## config.mk

```make
export PLATFORM = asap7
export DESIGN_NAME = fetch_unit
export DESIGN_NICKNAME = d
export VERILOG_FILES = /design/src/rtl/fetch_unit.sv
export SDC_FILE = /design/constraint.sdc
export NUM_CORES = 1
export LEC_CHECK = 0
export ABC_AREA = 0
export BUFFER_PORTS_ARGS = -buffer_cell BUFx3_ASAP7_75t_R
export CAP_MARGIN = 20
export CORE_UTILIZATION = 51
export CORNER = BC
export CTS_CLUSTER_DIAMETER = 8
export DETAILED_ROUTE_END_ITERATION = 8
export PLACE_DENSITY = 0.75
export SKIP_LAST_GASP = 1
export SYNTH_ARGS = -nofsm -noshare
export SYNTH_HDL_FRONTEND = slang
export SYNTH_SLANG_ARGS = --single-unit
```

## constraint.sdc

```tcl
# times in ps, capacitances in fF
create_clock -name CLK -period 195 [get_ports CLK]
set_clock_uncertainty 5 [all_clocks]
set_input_delay 29.25 -clock CLK [delete_from_list [all_inputs] [get_ports CLK]]
set_output_delay 29.25 -clock CLK [all_outputs]
set_load 2 [all_outputs]
```

## src/rtl/fetch_unit.sv

```systemverilog
// Instruction-fetch stage: owns the PC, reads the icache and feeds the IF/ID latch,
// with a one-entry hold buffer for stalls plus redirect and halt handling.
module fetch_unit #(
    parameter logic [31:0] PC_INIT = 32'h0000_0000
) (
    input  logic        CLK,
    input  logic        nRST,
    input  logic        ihit,
    input  logic [31:0] imemload,
    output logic        imemREN,
    output logic [31:0] imemaddr,
    input  logic        stall,
    input  logic        redirect,
    input  logic [31:0] redirect_pc,
    input  logic        halt,
    output logic [31:0] imemaddr_if,
    output logic [31:0] imemload_if,
    output logic        fetch_valid
);

    typedef enum logic [1:0] {
        FETCH  = 2'd0,
        HOLD   = 2'd1,
        HALTED = 2'd2
    } state_t;

    state_t      state;
    // Only the word index is stored, so pc[1:0] is structurally 00 and +4 wraps mod 2^32.
    logic [29:0] pc_word;
    logic [31:0] hold_addr;
    logic [31:0] hold_instr;

    assign imemaddr = {pc_word, 2'b00};
    assign imemREN  = (state == FETCH);

    always_ff @(posedge CLK or negedge nRST) begin
        if (!nRST) begin
            state       <= FETCH;
            pc_word     <= PC_INIT[31:2];
            hold_addr   <= '0;
            hold_instr  <= '0;
            imemaddr_if <= '0;
            imemload_if <= '0;
            fetch_valid <= 1'b0;
        end else if (halt || state == HALTED) begin
            state       <= HALTED;
            fetch_valid <= 1'b0;
        end else if (redirect) begin
            // Leaving HOLD abandons the buffered wrong-path instruction.
            pc_word     <= redirect_pc[31:2];
            state       <= FETCH;
            fetch_valid <= 1'b0;
        end else begin
            case (state)
                FETCH: begin
                    if (ihit) begin
                        pc_word <= pc_word + 30'd1;
                        if (stall) begin
                            hold_addr  <= imemaddr;
                            hold_instr <= imemload;
                            state      <= HOLD;
                        end else begin
                            imemaddr_if <= imemaddr;
                            imemload_if <= imemload;
                            fetch_valid <= 1'b1;
                        end
                    end else if (!stall) begin
                        fetch_valid <= 1'b0;
                    end
                end
                HOLD: begin
                    if (!stall) begin
                        imemaddr_if <= hold_addr;
                        imemload_if <= hold_instr;
                        fetch_valid <= 1'b1;
                        state       <= FETCH;
                    end
                end
                default: begin
                    state <= HALTED;
                end
            endcase
        end
    end

endmodule

```

### Word level (Yosys, flattened, before mapping)

Index checks and enable logic that the tools add are counted.

* register bits: 159
* bits of input ports: 70
* output and inout port bits: 98
* word-level logic and storage cells: 53

* add/sub/neg operators: 1
* eq/ne operators: 9
* mux-type cells: 23
* bitwise logic cells: 2
* reduce and logical (&&, ||, !) cells: 11

Operator list (number)
* $mux 32: 6
* $pmux 32 s2: 2
* $mux 30: 3
* $add 30x1->30 const B: 1
* $mux 2: 5
* $ne 2x2->1 const B: 3
* $reduce_and 3->1: 2
* $reduce_and 6->1: 1
* $reduce_bool 2->1: 3
* $mux 1: 5
* $ne 5x3->1 const B: 1
* $reduce_and 5->1: 1
* $ne 4x1->1 const B: 1
* $ne 4x2->1 const B: 1
* $ne 4x4->1 const B: 1
* $pmux 2 s2: 1
* $reduce_bool 4->1: 1
* $eq 2x1->1 const B: 1
* $eq 2x2->1 const B: 1
* $logic_not 2->1: 1
* $not 1->1: 2
* $pmux 1 s2: 1
* $reduce_and 2->1: 1
* $logic_or 1x1->1: 1

### Logic depth before layout (Yosys ltp)

Gate-level depths: netlist of the first run.

* depth in word-level cells: 5
* depth in mapped cells: 8
* mapped depth without buffers: 5

### Worst setup path before layout of the first run

No wires, ideal clock.

* path kind: flip-flop to flip-flop
* start point: reg pc_word[11]
* end point: reg pc_word[17]
* setup time: 14.7 ps
* data arrival time: 206.8 ps
* data required time: 175.3 ps
* slack: -31.5 ps
* stages on the path, launching flop included: 7
* buffers on the path: 1
* period minus slack after synthesis: 226.5 ps
* cells stage by stage: DFFASRHQNx1 -> OR5x1 -> OR3x1 -> BUFx3 -> OR5x1 -> AOI21x1 -> AO21x2

* cells in the longest elaborated chain, start to end: 4

Ends and longest elaborated chain
* from (decl): RTL line 29 `logic [29:0] pc_word;`
* from (signal assigned): RTL line 39 `pc_word <= PC_INIT[31:2];`
* from (signal assigned): RTL line 50 `pc_word <= redirect_pc[31:2];`
* from (signal assigned): RTL line 57 `pc_word <= pc_word + 30'd1;`
* $add 30x1->30: RTL line 57
* $mux 30: RTL line 56 `if (ihit) begin`
* $mux 30: RTL line 54 `case (state)`
* $mux 30: RTL line 48 `end else if (redirect) begin`

Every way passes these cells. The select of a mux whose other input is x is not followed.
A chain may end at the register's enable or synchronous reset.

### Final worst setup path of the first run

* start point: reg state[1]
* end point: reg imemload_if[22]

* cells in the longest elaborated chain, start to end: 4
* elaborated cells on any way between the ends: 11
* those cells by class: eq/ne (5); mux (1); bitwise (1); reduce/logical (4)

Ends and longest elaborated chain
* from (decl): RTL line 27 `state_t state;`
* from (signal assigned): RTL line 38 `state <= FETCH;`
* from (signal assigned): RTL line 46 `state <= HALTED;`
* from (signal assigned): RTL line 51 `state <= FETCH;`
* parallel branches: the longest is 4 deep, another holds $reduce_and 6->1
* to (signal assigned): RTL line 64 `imemload_if <= imemload;`
* to (signal assigned): RTL line 74 `imemload_if <= hold_instr;`
* to (decl): RTL line 17 `output logic [31:0] imemload_if,`

Several ways; the timed one is not identified.

==> results of run 1 <==
through the flow:
step                hold WS (ps)  power [mW]  cells  utilization  area, um^2
finish                     2.664       2.364   1575       0.7880       182.1
global route              0.3980       2.418   1575       0.7880       182.1
CTS                        1.310       2.347   1534       0.7538       174.2
detailed placement         30.07       1.136   1310       0.6444       148.9
global placement           30.79       1.135   1310       0.6444       148.9
floorplan                  7.347       1.015   1011            -       127.5
synth_stat cells, types with 2 or more instances:
library cell / n
DFFASRHQNx1: 157
INVx1: 132
AO21x1: 125
NAND2x1: 71
OA211x2: 69
BUFx2: 63
OA21x2: 47
AOI21x1: 38
NOR2x1: 36
OR3x1: 25
OR4x1: 19
OAI21x1: 11
AOI22x1: 10
OR2x2: 8
AO22x1: 6
OR5x1: 6
AND2x2: 5
BUFx3: 5
OAI22x1: 3
BUFx6f: 2
NOR3x1: 2
cell type report:
cell class | count | area (um^2)
Fill cell | 1023 | 48.97
Sequential cell | 157 | 59.52
Timing Repair Buffer | 489 | 47.92
Tie cell | 161 | 7.042
Clock buffer | 19 | 3.776
Multi-Input combinational cell | 491 | 51.83
Clock inverter | 13 | 2.668
Tap cell | 112 | 3.266
Inverter | 133 | 6.065
registers in the layout, indices dropped and copies added, names as in the netlist:
name,cells
hold_instr,32
imemload_if,32
pc_word,30
hold_addr,30
fetch_valid,1
state,2
imemaddr_if,30
cell families after synthesis:
| logic type | Yosys count |
|---|---|
| other cells | 2 |
| buf+inv | 203 |
| simple gates | 174 |
| compound gates | 316 |
| flops | 157 |
worst max-delay path, cell delays in order, from the launching register on:
cell and delay (ps):
DFFASRHQNx1 45, BUFx3 19, BUFx6f 14, BUFx6f 13, NAND2x2 12, BUFx3 18
BUFx6f 13, BUFx12f 12, NAND2x1 8, OA211x2 27, AOI21x1 9
what timing repair did:
action,4_1_cts,5_1_grt
gates cloned,16,15
setup buffers,11,32
hold endpoints to repair,122,0
endpoints found under the setup margin,87,172
hold buffers,165,0
gates resized for setup,61,112
pin swaps,11,66
worst paths after layout:
path	startpoint	end	slack, ps
max reg2reg	state[1]$_DFFE_PN0P_	imemload_if[22]$_DFFE_PN0P_	-21
max in group asynchronous	nRST	imemload_if[3]$_DFFE_PN0P_	147
min in group asynchronous	nRST	imemload_if[1]$_DFFE_PN0P_	5
min reg2reg	imemload_if[28]$_DFFE_PN0P_	imemload_if[28]$_DFFE_PN0P_	34
min	redirect_pc[16]	pc_word[14]$_DFFE_PN0P_	3
max	state[1]$_DFFE_PN0P_	imemload_if[22]$_DFFE_PN0P_	-21
where the power goes:
| part | total [mW] | switching, mW | internal [mW] | leakage [nW] |
|---|---|---|---|---|
| clock network | 1.16 | 0.558 | 0.599 | 4.73 |
| logic | 0.332 | 0.168 | 0.164 | 108 |
| registers | 0.875 | 0.00721 | 0.868 | 18.1 |
| total | 2.36 | 0.734 | 1.63 | 131 |
routing by layer:
layer / vias to the layer above / routed length, um
M7: - / 0
M6: 0 / 0
M5: 0 / 108
M4: 132 / 523
M3: 1039 / 1789
M2: 5865 / 1022
M1: 3899 / -
cells in the final DEF, fill, tap and decap left out, types with 6 or more instances in the layout:
cell,Yosys,layout
BUFx3,5,250
BUFx2,63,166
DFFASRHQNx1,157,157
TIEHIx1,1,157
AO21x1,125,125
INVx1,132,118
OA211x2,69,69
NAND2x1,71,62
OA21x2,47,47
BUFx6f,2,42
AOI21x1,38,38
NOR2x2,0,32
OR3x1,25,24
BUFx12f,0,22
OR4x1,19,19
BUFx10,0,17
INVx2,1,13
OAI21x1,11,11
AOI22x1,10,10
NAND2x2,0,9
OR2x2,8,7
OR5x1,6,6
AO22x1,6,6
INVx5,0,6
==> impl_metrics.yaml, run 1 <==
sta:
  worstMarginPinSlew_ps: 64.64
  rsz0062_at_grt: "true"
  timing.final.crit_share: 1.106
  setup_viol: 147
  finalHoldViolations: 0
  slew_viol_final: 0
  layout_min_cycle_time_ps: 215.7
  max_clock_freq_ghz: 4.637
  relSlewSlack: 0.7980
  setup_tns_ps: -1366
  worst_slack_ps: -20.68
floorplan:
  rows: 56
  dieWidth_um: 17.32
  ios: 168
  die-area_um2: 300.1
  core_area_um2: 231.1
  die_h_um: 17.32
  start_util: 0.5184
global_route:
  grt_pass1_vias: 9745
  grt_pass1_wl_mm: 5.005
  grt.busiest_layer: "M2"
  use_m3: 0.2694
  track_usage: 0.1289
  grt_max_degree: 32
  overflow: 0
  use_m4: 0.03399
  grtUsagem2: 0.3008
routing:
  num_vias: 10940
  drc_errors: 0
  detail_route.wl_per_cell_um: 2.187
  wl_mm: 3.444
  avgViaCountPerCell: 6.943
  drt-initial-drc-count: 307
  firstDrtPassIters: 4
  ant_nets: 0
synth:
  ys.flop_type: "DFFASRHQNx1"
  netlist.top_cell.by_area: "DFFASRHQNx1"
  yosysSeqAreaShare: 0.4969
  netlist_top_cells_area: "DFFASRHQNx1 50%, AO21x1 9.1%, OA211x2 6.7%"
  synth_top_cell_area_share: 0.4969
  synth_comb_area_leader: "compound AO/OA/AOI/OAI gates"
  async_flop_share: 1.000
  synth-compound-area-share: 0.2771
  synthesis.area_um2: 119.8
  ys_ff_latch: 157
  synth_simple_gate_area_frac: 0.1322
  synth-xor-area-share: 0
  avgSynthCellArea_um2: 0.1406
  synthAdderAreaFrac: 0
  synthDistinctLibCells: 33
  postSynthCellCount: 852
  yosys_warnings: 1
power_and_ir_drop:
  leakage_nw: 131.1
  power.density_nw_per_um2: 12980
  ir_drop_mv: 7.000
worst_hold_path:
  whs_path_depth: 4
  worst_hold_path_type: "input pin to flip-flop"
finish:
  final_nets: 1520
  drive_above_1_share: 0.4880
  area_growth_syn_to_layout_pct: 52.03
  n_antenna_cell: 0
outcome:
  outcome: "finished with violations"
  violations: "setup timing"
place:
  port_buffers: 161
  hpwl_mm: 1.986
  gp_congestion: 0.5571
  place_ws_ps: -19.18
clock_tree:
  numCtsBuffers: 17
  clkTransAtPathRegs_ps: 13
  clkLatencyLatePin_ps: 65
  cts_tree: "done"
  clock_path_buffers: 2
  clock-sinks: 157
  clockRootBuffer: "BUFx4"
  htree_num_levels: 4
worst_setup_path:
  r2r_cells: 10
  crit_type: "flip-flop to flip-flop"
  critPathCaptureType: "flip-flop"
  crit_fanout: 8
  worst_setup_path_start_kind: "flip-flop"
  cp.required_ps: 238
  cp_data_arrival_time_ps: 258
job:
  drv_cap: 0
(Power assumes the default switching activity.)
==> run 2, diff against run 1 <==
Settings changed: BUFFER_PORTS_ARGS -buffer_cell BUFx3_ASAP7_75t_R to default, CORE_UTILIZATION 51 to 57, DONT_BUFFER_PORTS from default to 1.
==> run 2 against run 1 <==
Compared with the run above:
- the run ends with hold timing, setup timing unresolved
- wire length fell by 3.4%
- worst hold slack got worse by 9.9 ps
- first-iteration DRC count fell by 19%
- sequential power barely moved
- critical path type unchanged
- critical endpoint is now pc_word[18]$_DFFE_PN0P_
- highest routed layer unchanged
==> impl_metrics.yaml, run 2 (synthesis results as in run 1) <==
finish:
  reg_top3: "hold_instr x32, imemload_if x32"
  final_nets: 1419
  final_common_cell: "BUFx2"
  drive_above_1_share: 0.4288
  area_growth_syn_to_layout_pct: 42.40
  fillerInstances: 815
  mostFrequentLayoutCells: "232 x BUFx2, 157 x DFFASRHQNx1, 157 x TIEHIx1"
  stdcell_count: 1468
  n_antenna_cell: 0
sta:
  max_clock_freq_ghz: 4.660
  setup_viol: 139
  layout_min_cycle_time_ps: 214.6
  rsz0062_at_grt: "true"
  worst_slack_ps: -19.59
  relSlewSlack: 0.1604
  whs_ps: -7.283
  slew_viol_final: 0
  finalHoldViolations: 3
  timing.final.crit_share: 1.100
  worstMarginPinSlew_ps: 268.7
place:
  port_buffers: 0
  place_inst: 1132
  hpwl_mm: 1.755
  gp_congestion: 0.5576
  place_ws_ps: -12.25
global_route:
  grt_pass1_vias: 9044
  grt_max_degree: 146
  grt_pass1_wl_mm: 4.599
  use_m4: 0.04294
  overflow: 0
  use_m3: 0.2836
  grt.busiest_layer: "M2"
  grtUsagem2: 0.2945
  track_usage: 0.1330
worst_setup_path:
  worstPathCellList: "OR5x1, OR3x1, BUFx6f, OR4x1, OAI22x1, AO22x2"
  slowest_stage: "DFFASRHQNx1"
  worst_setup_path_start_kind: "flip-flop"
  cp.required_ps: 237
  crit_type: "flip-flop to flip-flop"
  critPathCaptureType: "flip-flop"
  crit_fanout: 15
  cp_data_arrival_time_ps: 257
  max_stage_delay_ps: 44
routing:
  drc_errors: 0
  drt-m2-wl_um: 970
  num_vias: 10410
  avgViaCountPerCell: 7.092
  wl_m3_mm: 1.753
  wl_m4_um: 491
  ant_nets: 0
  firstDrtPassIters: 4
  drt-initial-drc-count: 249
  detail_route.wl_per_cell_um: 2.266
  wl_mm: 3.327
clock_tree:
  numCtsBuffers: 17
  clkTransAtPathRegs_ps: 15
  clock_path_buffers: 2
  clkLatencyLatePin_ps: 64
  clockRootBuffer: "BUFx4"
  clock-sinks: 157
  htree_num_levels: 4
  cts_tree: "done"
floorplan:
  dieWidth_um: 16.50
  start_util: 0.5805
  rows: 53
  core_area_um2: 206.3
  ios: 168
  die_h_um: 16.50
  die-area_um2: 272.1
worst_hold_path:
  worst_hold_path_type: "input pin to asynchronous set/reset pin"
power_and_ir_drop:
  leakage_nw: 117.5
  ir_drop_mv: 6.607
  power.density_nw_per_um2: 13460
outcome:
  outcome: "finished with violations"
  violations: "hold timing, setup timing"
job:
  drv_cap: 0
==> run 2: cell types whose count changed in the layout (fill, tap and decap cells not counted), moves of 3 or more <==
cell,before,now
NAND2x2,9,3
BUFx2,166,232
BUFx16f,3,0
BUFx3,250,65
INVx1,118,131
NOR2x1,4,14
BUFx6f,42,56
NAND2x1,62,69
BUFx4,2,6
INVx2,13,1
INVx4,0,3
NOR2x2,32,22
==> run 2: cell type report <==
type | count | area [um^2] | share of cell area
Timing Repair Buffer | 386 | 38.00 | 0.2228
Multi-Input combinational cell | 493 | 51.15 | 0.2999
Inverter | 133 | 5.861 | 0.03436
Tap cell | 106 | 3.091 | 0.01812
Tie cell | 161 | 7.042 | 0.04129
Clock buffer | 20 | 3.849 | 0.02257
Clock inverter | 12 | 2.056 | 0.01205
Sequential cell | 157 | 59.52 | 0.3489
==> run 2: path summary, 6_finish.rpt <==
kind	from	endpoint	slack, ps	cells after the start
max in group asynchronous	nRST	imemload_if[9]$_DFFE_PN0P_	106	3
hold reg to reg	imemload_if[27]$_DFFE_PN0P_	imemload_if[27]$_DFFE_PN0P_	34	1
setup / recovery	pc_word[12]$_DFFE_PN0P_	pc_word[18]$_DFFE_PN0P_	-20	6
setup reg to reg	pc_word[12]$_DFFE_PN0P_	pc_word[18]$_DFFE_PN0P_	-20	6
hold / removal	nRST	imemaddr_if[28]$_DFFE_PN0P_	-7	3
min in group CLK	redirect_pc[24]	pc_word[22]$_DFFE_PN0P_	3	5
==> run 2: repair_timing <==
action / 4_1_cts / 5_1_grt
gates cloned: 10 / 22
endpoints found under the setup margin: 98 / 151
setup buffers: 9 / 34
hold endpoints to repair: 254 / 5
pin swaps: 23 / 64
hold buffers: 226 / 5
==> run 2: per-layer routing <==
| metal | share of wire | vias up |
|---|---|---|
| M7 | 0 | - |
| M6 | 0 | 0 |
| M5 | 0.033 | 0 |
| M4 | 0.15 | 127 |
| M3 | 0.53 | 987 |
| M2 | 0.29 | 5598 |
| M1 | - | 3699 |
==> run 2: power by group <==
group          switching [mW]  total [mW]  leakage [nW]  internal, mW
logic                   0.157       0.285          94.8         0.128
registers             0.00716       0.878          18.1         0.871
clock network           0.537        1.13          4.61         0.595
total                   0.701        2.30           117          1.59
==> run 2: stage by stage <==
step	instance area [um^2]	hold WS, ps	TNS, ps	util	power [mW]
2_1_floorplan	127.5	7.347	-912.6	-	1.015
4_1_cts	160.1	0.06491	-644.0	0.7762	2.281
6_report	170.6	-7.283	-1460	0.8267	2.296
5_1_grt	170.6	0.8353	-1931	0.8267	2.339
3_5_place_dp	133.5	15.41	-279.6	0.6470	1.033
3_3_place_gp	133.5	15.24	-204.6	0.6470	1.031
==> run 2: worst max-delay path, delay by kind of cell (launching register included) <==
kind	cells	cell delay [ps]
DFF	1	44
buffers and inverters	1	18
and+or+nand+nor	3	99
AOI/OAI and AO/OA	2	29
==> run 3, diff against run 2 <==
Settings changed: PLACE_DENSITY 0.75 to 0.88.
==> run 3 against run 2 <==
Compared with the run above:
- register-to-register slack about the same
- combinational power fell by 6%
- total power decreased by 3.7%
- the run still ends with hold timing, setup timing unresolved
- non-clock buffer count decreased by 46
- critical path depth grew 1
- first-iteration DRC count up 4.0%
- largest power group unchanged
- largest cell class unchanged
- cell count decreased by 3.2%
- critical endpoint is now pc_word[16]$_DFFE_PN0P_
- fmax barely moved
==> impl_metrics.yaml, run 3 (synthesis results as in run 1) <==
worst_setup_path:
  crit_fanout: 17
  slowest_stage: "DFFASRHQNx1"
  reg2reg_from: "pc_word[12]$_DFFE_PN0P_"
  crit_type: "flip-flop to flip-flop"
  critPathCaptureType: "flip-flop"
  worst_setup_path_start_kind: "flip-flop"
  max_stage_delay_ps: 44
  worstPathCellList: "OR5x1, OR3x1, BUFx6f, BUFx3, OAI21x1, AO21x1, OA211x2"
  cp_data_arrival_time_ps: 260
  crit_path_start: "pc_word[12]$_DFFE_PN0P_"
  cp.required_ps: 241
clock_tree:
  clock_path_buffers: 2
  clock-sinks: 157
  cts_tree: "done"
  htree_num_levels: 4
  clkLatencyLatePin_ps: 64
  clkTransAtPathRegs_ps: 13
  clockRootBuffer: "BUFx4"
  numCtsBuffers: 17
sta:
  relSlewSlack: 0.1261
  whs_ps: -30.29
  slew_viol_final: 0
  worstMarginPinSlew_ps: 279.7
  setup_viol: 144
  timing.final.crit_share: 1.100
  max_clock_freq_ghz: 4.662
  worst_slack_ps: -19.51
  finalHoldViolations: 24
  layout_min_cycle_time_ps: 214.5
  rsz0062_at_grt: "true"
floorplan:
  rows: 53
  ios: 168
  dieWidth_um: 16.50
  core_area_um2: 206.3
  start_util: 0.5805
  die-area_um2: 272.1
  die_h_um: 16.50
global_route:
  use_m4: 0.04587
  grt.busiest_layer: "M2"
  grt_pass1_vias: 9030
  grtUsagem2: 0.2875
  use_m3: 0.2843
  grt_max_degree: 150
  track_usage: 0.1326
  grt_pass1_wl_mm: 4.595
  overflow: 0
finish:
  reg_top3: "hold_instr x32, imemload_if x32"
  mostFrequentLayoutCells: "206 x BUFx2, 157 x DFFASRHQNx1, 157 x TIEHIx1"
  area_growth_syn_to_layout_pct: 38.14
  n_antenna_cell: 0
  final_nets: 1373
  final_common_cell: "BUFx2"
  stdcell_area_um2: 165.5
  drive_above_1_share: 0.4160
routing:
  detail_route.wl_per_cell_um: 2.436
  wl_mm: 3.461
  avgViaCountPerCell: 7.434
  num_vias: 10560
  drt-initial-drc-count: 259
  firstDrtPassIters: 4
  drc_errors: 0
  ant_nets: 0
outcome:
  outcome: "finished with violations"
  violations: "hold timing, setup timing"
place:
  place_ws_ps: -11.95
  port_buffers: 0
  hpwl_mm: 1.839
  gp_congestion: 0.5528
  placed_area_um2: 133.7
power_and_ir_drop:
  ir_drop_mv: 7.580
  power.density_nw_per_um2: 13360
  leakage_nw: 113.5
job:
  drv_cap: 0
worst_hold_path:
  worst_hold_path_type: "input pin to flip-flop"
  worstHoldStart: "redirect"
## run 3: area by class of cell
cell class | instances | area (um^2)
Tie cell | 161 | 7.042
Clock inverter | 12 | 1.064
Inverter | 133 | 5.847
Timing Repair Buffer | 340 | 33.53
Sequential cell | 157 | 59.52
Multi-Input combinational cell | 493 | 51.74
Tap cell | 106 | 3.091
Clock buffer | 19 | 3.616
Fill cell | 781 | 40.87
## run 3: worst max-delay path: cells and delay by family (launching register included)
family | cells | cell delay (ps)
simple gates | 2 | 67
flops | 1 | 44
compound gates | 3 | 44
buf+inv | 2 | 37
## run 3: path summary, 6_finish.rpt
| check | slack (ps) | cells past startpoint | endpoint |
|---|---|---|---|
| worst max register to register | -20 | 7 | pc_word[16]$_DFFE_PN0P_ |
| worst min register to register | 35 | 1 | imemload_if[2]$_DFFE_PN0P_ |
| worst max-delay path | -20 | 7 | pc_word[16]$_DFFE_PN0P_ |
| worst min-delay path | -30 | 2 | pc_word[26]$_DFFE_PN0P_ |
| max in group asynchronous | 105 | 3 | imemload_if[14]$_DFFE_PN0P_ |
| min in group asynchronous | -8 | 3 | hold_addr[24]$_DFFE_PN0P_ |
## run 3: report_power, final
part           internal, mW  leakage, nW  switching [mW]
sequential            0.872         18.1         0.00740
combinational         0.117         91.2           0.151
clock                 0.552         4.20           0.512
total                  1.54          113           0.670
## run 3: timing repair
action | in CTS | in global routing
hold endpoints to repair | 255 | 32
setup buffers | 9 | 19
pin swaps | 16 | 55
setup endpoints to repair | 50 | 135
hold buffers | 186 | 16
cloned | 8 | 26
## run 3: per-layer routing
layer / vias up / wire length [um] / part of all wire
M1: 3606 / - / -
M7: - / 0 / 0
M3: 1177 / 1814 / 0.52
M5: 0 / 133 / 0.038
M4: 140 / 573 / 0.17
M2: 5641 / 938 / 0.27
M6: 0 / 0 / 0
## run 3: stage by stage
step / power, mW / std cells / hold WS [ps] / TNS [ps] / util
after floorplan: 1.015 / 1011 / 7.347 / -912.6 / -
after global placement: 1.030 / 1128 / 15.19 / -75.57 / 0.6482
after detailed placement: 1.032 / 1128 / 15.33 / -106.3 / 0.6482
after CTS: 2.185 / 1362 / -33.80 / -278.2 / 0.7495
after global routing: 2.250 / 1421 / -34.21 / -1346 / 0.8019
final: 2.210 / 1421 / -30.29 / -1021 / 0.8019
